$ cat src/rtl/bilbo_reg_n.sv
// BILBO register: parallel load, scan shift, PRPG and MISR modes, with a
// counted PRPG/MISR session controller and signature compare.
`timescale 1ns/1ps
module bilbo_reg_n #(
  parameter int unsigned           WIDTH = 8,
  parameter logic [WIDTH-1:0]      POLY  = WIDTH'(8'hB8),
  parameter logic [WIDTH-1:0]      SEED  = WIDTH'(8'h01),
  parameter int unsigned           CW    = 16
) (
  input  logic             clock,
  input  logic             rst,
  input  logic [1:0]       mode,
  input  logic             en,
  input  logic [WIDTH-1:0] data,
  input  logic             scan_in,
  input  logic             start,
  input  logic [CW-1:0]    cycles,
  input  logic [WIDTH-1:0] golden,
  output logic [WIDTH-1:0] q,
  output logic             scan_out,
  output logic             busy,
  output logic             done,
  output logic             match
);

  localparam logic [1:0] M_NORMAL = 2'b00;
  localparam logic [1:0] M_SCAN   = 2'b01;
  localparam logic [1:0] M_PRPG   = 2'b10;

  typedef enum logic [1:0] {IDLE, RUN, DONE} state_t;

  state_t           state_q;
  logic [CW-1:0]    cnt_q;
  logic [1:0]       sess_mode_q;
  logic             busy_q;
  logic             done_q;
  logic [WIDTH-1:0] q_q, q_d;
  logic             fb;
  logic [WIDTH-1:0] lfsr_next;
  logic             mode_chg;

  assign fb        = ^(q_q & POLY);
  assign lfsr_next = {q_q[WIDTH-2:0], fb};
  // Leaving the session's mode aborts a RUN or releases DONE.
  assign mode_chg  = (mode != sess_mode_q);

  always_comb begin
    q_d = q_q;
    if (state_q == RUN) begin
      if (!mode_chg) begin
        if (sess_mode_q == M_PRPG) q_d = (q_q == '0) ? SEED : lfsr_next;
        else                       q_d = lfsr_next ^ data;
      end
    end else if (!mode[1] && en) begin
      if (mode == M_NORMAL)    q_d = data;
      else if (mode == M_SCAN) q_d = {q_q[WIDTH-2:0], scan_in};
    end
  end

  always_ff @(posedge clock or posedge rst) begin
    if (rst) q_q <= '0;
    else     q_q <= q_d;
  end

  always_ff @(posedge clock or posedge rst) begin
    if (rst) begin
      state_q     <= IDLE;
      cnt_q       <= '0;
      sess_mode_q <= M_NORMAL;
      busy_q      <= 1'b0;
      done_q      <= 1'b0;
    end else begin
      case (state_q)
        IDLE, DONE: begin
          if (state_q == DONE && mode_chg) begin
            state_q <= IDLE;
            done_q  <= 1'b0;
          end else if (start && mode[1]) begin
            sess_mode_q <= mode;
            if (cycles != '0) begin
              state_q <= RUN;
              cnt_q   <= cycles;
              busy_q  <= 1'b1;
              done_q  <= 1'b0;
            end else begin
              state_q <= DONE;
              busy_q  <= 1'b0;
              done_q  <= 1'b1;
            end
          end
        end
        RUN: begin
          if (mode_chg) begin
            state_q <= IDLE;
            busy_q  <= 1'b0;
          end else if (cnt_q == CW'(1)) begin
            state_q <= DONE;
            cnt_q   <= '0;
            busy_q  <= 1'b0;
            done_q  <= 1'b1;
          end else begin
            cnt_q <= cnt_q - CW'(1);
          end
        end
        default: begin
          state_q <= IDLE;
          busy_q  <= 1'b0;
          done_q  <= 1'b0;
        end
      endcase
    end
  end

  assign q        = q_q;
  assign scan_out = q_q[WIDTH-1];
  assign busy     = busy_q;
  assign done     = done_q;
  assign match    = done_q && (q_q == golden);

endmodule

$ cat config.mk
export PLATFORM = asap7
export DESIGN_NAME = bilbo_reg_n
export DESIGN_NICKNAME = d
export VERILOG_FILES = /design/src/rtl/bilbo_reg_n.sv
export SDC_FILE = /design/constraint.sdc
export NUM_CORES = 1
export LEC_CHECK = 0
export BUFFER_PORTS_ARGS = -buffer_cell BUFx4_ASAP7_75t_R
export CAP_MARGIN = 20
export CORE_ASPECT_RATIO = 1.1
export CORE_MARGIN = 1
export CORE_UTILIZATION = 30
export CORNER = BC
export CTS_CLUSTER_SIZE = 28
export DETAILED_ROUTE_END_ITERATION = 10
export HOLD_SLACK_MARGIN = 15.0
export PLACE_DENSITY = 0.55
export SETUP_SLACK_MARGIN = 2.0
export SYNTH_ARGS = -nofsm -noshare
export SYNTH_HDL_FRONTEND = slang
export SYNTH_SLANG_ARGS = --single-unit
$ cat constraint.sdc
# times in ps, capacitances in fF
create_clock -name clock -period 520 [get_ports clock]
set_clock_uncertainty 5 [all_clocks]
set_input_delay 26 -clock clock [delete_from_list [all_inputs] [get_ports clock]]
set_output_delay 26 -clock clock [all_outputs]
set_load 5 [all_outputs]
==> flow_summary.json <==
{
  "status": "completed",
  "p_leak_nw": 23.2,
  "switchingPower_mw": 0.205,
  "ctsLongestPathBuffers": 2,
  "routed_wl_um": 829,
  "setup_viol": 0,
  "worstMarginPinSlew_ps": 197,
  "yosys_most_used_dff": "DFFASRHQNx1",
  "utilization_pct": 40.5,
  "die-area_um2": 161,
  "cp.required_ps": 542,
  "start_util_pct": 30.6,
  "hold_start": "data[4]",
  "cpMaxStageDelayCell": "DFFASRHQNx1",
  "grt_usage_pct": 6.35,
  "slowest_delay_ps": 63,
  "worstRegToRegCells": 6,
  "wl_m4_um": 62,
  "nets": 401,
  "vias": 2900,
  "share_seq_of_total_power_pct": 34.7,
  "grt_pass1_vias": 2793,
  "period_share_pct": 54.5,
  "powerDensity_nw_per_um2": 11200,
  "rr_endpoint": "q[3]",
  "ys.warnings.count": 1,
  "path_delay_family": "buffers and inverters",
  "async_flop_share_pct": 100,
  "path_max_fanout": 34,
  "viasPerCell": 6.52,
  "place.gp.congestion": 0.526,
  "maxCapViolCount": 0,
  "ys_seq_elements": 30,
  "cts_buffers": 5,
  "hold_viol": 0,
  "setup_slack_ps": 237,
  "clock_latency_ps": 41,
  "post-route-drc-count": 0,
  "ant_nets": 0,
  "hpwl_um": 605,
  "min_period_ps": 283,
  "yosysSeqAreaShare_pct": 33.1,
  "power_frac_clock_pct": 15.1,
  "coreArea_um2": 112,
  "n_antenna_cell": 0,
  "critPathKind": "flip-flop to flip-flop",
  "ios": 51,
  "vdd_drop_max_mv": 3.31,
  "most-common-layout-cells": "BUFx4, BUFx2, DFFASRHQNx1, TIEHIx1, AND3x1",
  "cts_tree": "done",
  "path_cells": "INVx1 > NAND2x1 > BUFx3 > AOI21x1 > OR4x1 > OAI21x1",
  "holdPathStages": 5,
  "cp-start-kind": "flip-flop",
  "synth_area_per_cell_um2": 0.135,
  "drtIter0Drc": 56,
  "syn_area_um2": 34.4,
  "hold_buffers": 35,
  "cts_root_buf": "BUFx4",
  "wire_per_inst_um": 1.86,
  "maxSlewViolCount": 0,
  "worst-r2r-setup-slack_ps": 237,
  "tns_ps": 0,
  "layout_commonest_cell": "BUFx4",
  "worstPathArrival_ps": 305,
  "die_h_um": 13.2,
  "slew_headroom_pct": 38.4,
  "p_sw_share_pct": 40.2,
  "whs_endpoint": "q[4]",
  "p_int_mw": 0.305,
  "ctsResizeCount": 0,
  "crit_buf_inv": 2,
  "drt_pre_antenna_iters": 2,
  "wl_m3_um": 415,
  "htreeDepth": 2,
  "place_ws_ps": 255,
  "placementRows": 41,
  "hp-class": "input pin to flip-flop",
  "cts_sinks": 30,
  "gr-total-overflow": 0,
  "combPwrFrac_pct": 50.2,
  "max_freq_mhz": 3530,
  "port_buffers": 50,
  "area_growth_pct": 32.3,
  "ys_types": 35,
  "cp-end-kind": "flip-flop",
  "grt_max_degree": 35,
  "rsz0062_at_grt": "no",
  "cts_setup_buffers": 0,
  "die_w_um": 12.2,
  "layout.cells.non_filler": 445,
  "wl_m2_um": 325,
  "clk_pin_slew_ps": 16,
  "grt_pass1_wl_um": 1350,
  "dp.cells": 402,
  "reg2reg_from": "state_q[0]",
  "drive_above_1_share_pct": 40.8,
  "syn_inst": 254
}
[worst max path at each step]
| stage | to | slack, ps | cells past startpoint | from |
|---|---|---|---|---|
| after global placement | q[5] | 257 | 6 | state_q[0] |
| after CTS | q[3] | 253 | 6 | state_q[0] |
| after detailed placement | q[3] | 255 | 6 | state_q[0] |
| final | q[3] | 237 | 6 | state_q[0] |
| after floorplan | cnt_q[1] | 314 | 6 | sess_mode_q[1] |
| after global routing | q[3] | 231 | 6 | state_q[0] |
[per-layer routing]
metal	vias up	part of all wire, %	global-route usage [%]
M6	0	0	0
M3	140	50	12.7
M2	1603	39	14.4
M1	1133	-	-
M7	-	0	0
M5	0	3.0	1.78
M4	24	7.5	2.16
[synth_stat cells, drive strengths merged (6+ instances only)]
cell type  number  area share, %
DFFASRHQN      30             33
AND3           28            7.1
INV            25            3.2
AO21           22            5.6
AOI21          16            5.4
AND4           15            4.5
BUF            14            3.7
OA211          13            4.4
OAI21          12            4.1
OR4            12            3.6
AND2           10            2.5
OAI22           9            3.8
XOR2            9            4.2
AOI22           6            2.5
[cells by family after synthesis]
logic type | share of synthesized area (%)
compound gates | 33.4
simple gates | 21.3
buf+inv | 6.92
flops | 33.1
xor+xnor | 5.14
other cells | 0.127
[worst register-to-register path, stage by stage, from the launching register on]
cell and delay (ps):
DFFASRHQNx1 63, INVx1 40, NAND2x1 21, BUFx3 35, AOI21x1 63, OR4x1 38
OAI21x1 7
[layout make-up]
cell class / count / area [um2]
Fill cell: 599 / 66.9
Multi-Input combinational cell: 184 / 20.6
Sequential cell: 30 / 11.4
Timing Repair Buffer: 86 / 7.74
Tap cell: 82 / 2.39
Tie cell: 30 / 1.31
Inverter: 25 / 1.09
Clock buffer: 8 / 0.991
[flip-flops by register name, summed over array words and instances, names as in the netlist]
register	flops
state_q	2
busy	1
done	1
q	8
cnt_q	16
sess_mode_q	2
[power groups by stage]
stage	Sequential [mW]	Combinational (mW)	Clock [mW]
4_1_cts	0.177	0.257	0.0787
5_1_grt	0.181	0.266	0.0818
6_report	0.177	0.256	0.0773
3_3_place_gp	0.179	0.249	0
3_5_place_dp	0.179	0.250	0
2_1_floorplan	0.164	0.215	0
[stage by stage]
stage	cell area [um2]	total power [mW]	hold WS, ps
global route	45.5	0.529	17.0
global placement	41.9	0.428	34.2
floorplan	35.6	0.379	22.0
finish	45.5	0.511	17.8
CTS	45.5	0.513	17.5
detailed placement	41.9	0.429	34.3
Power figures use the tool's default switching activity.
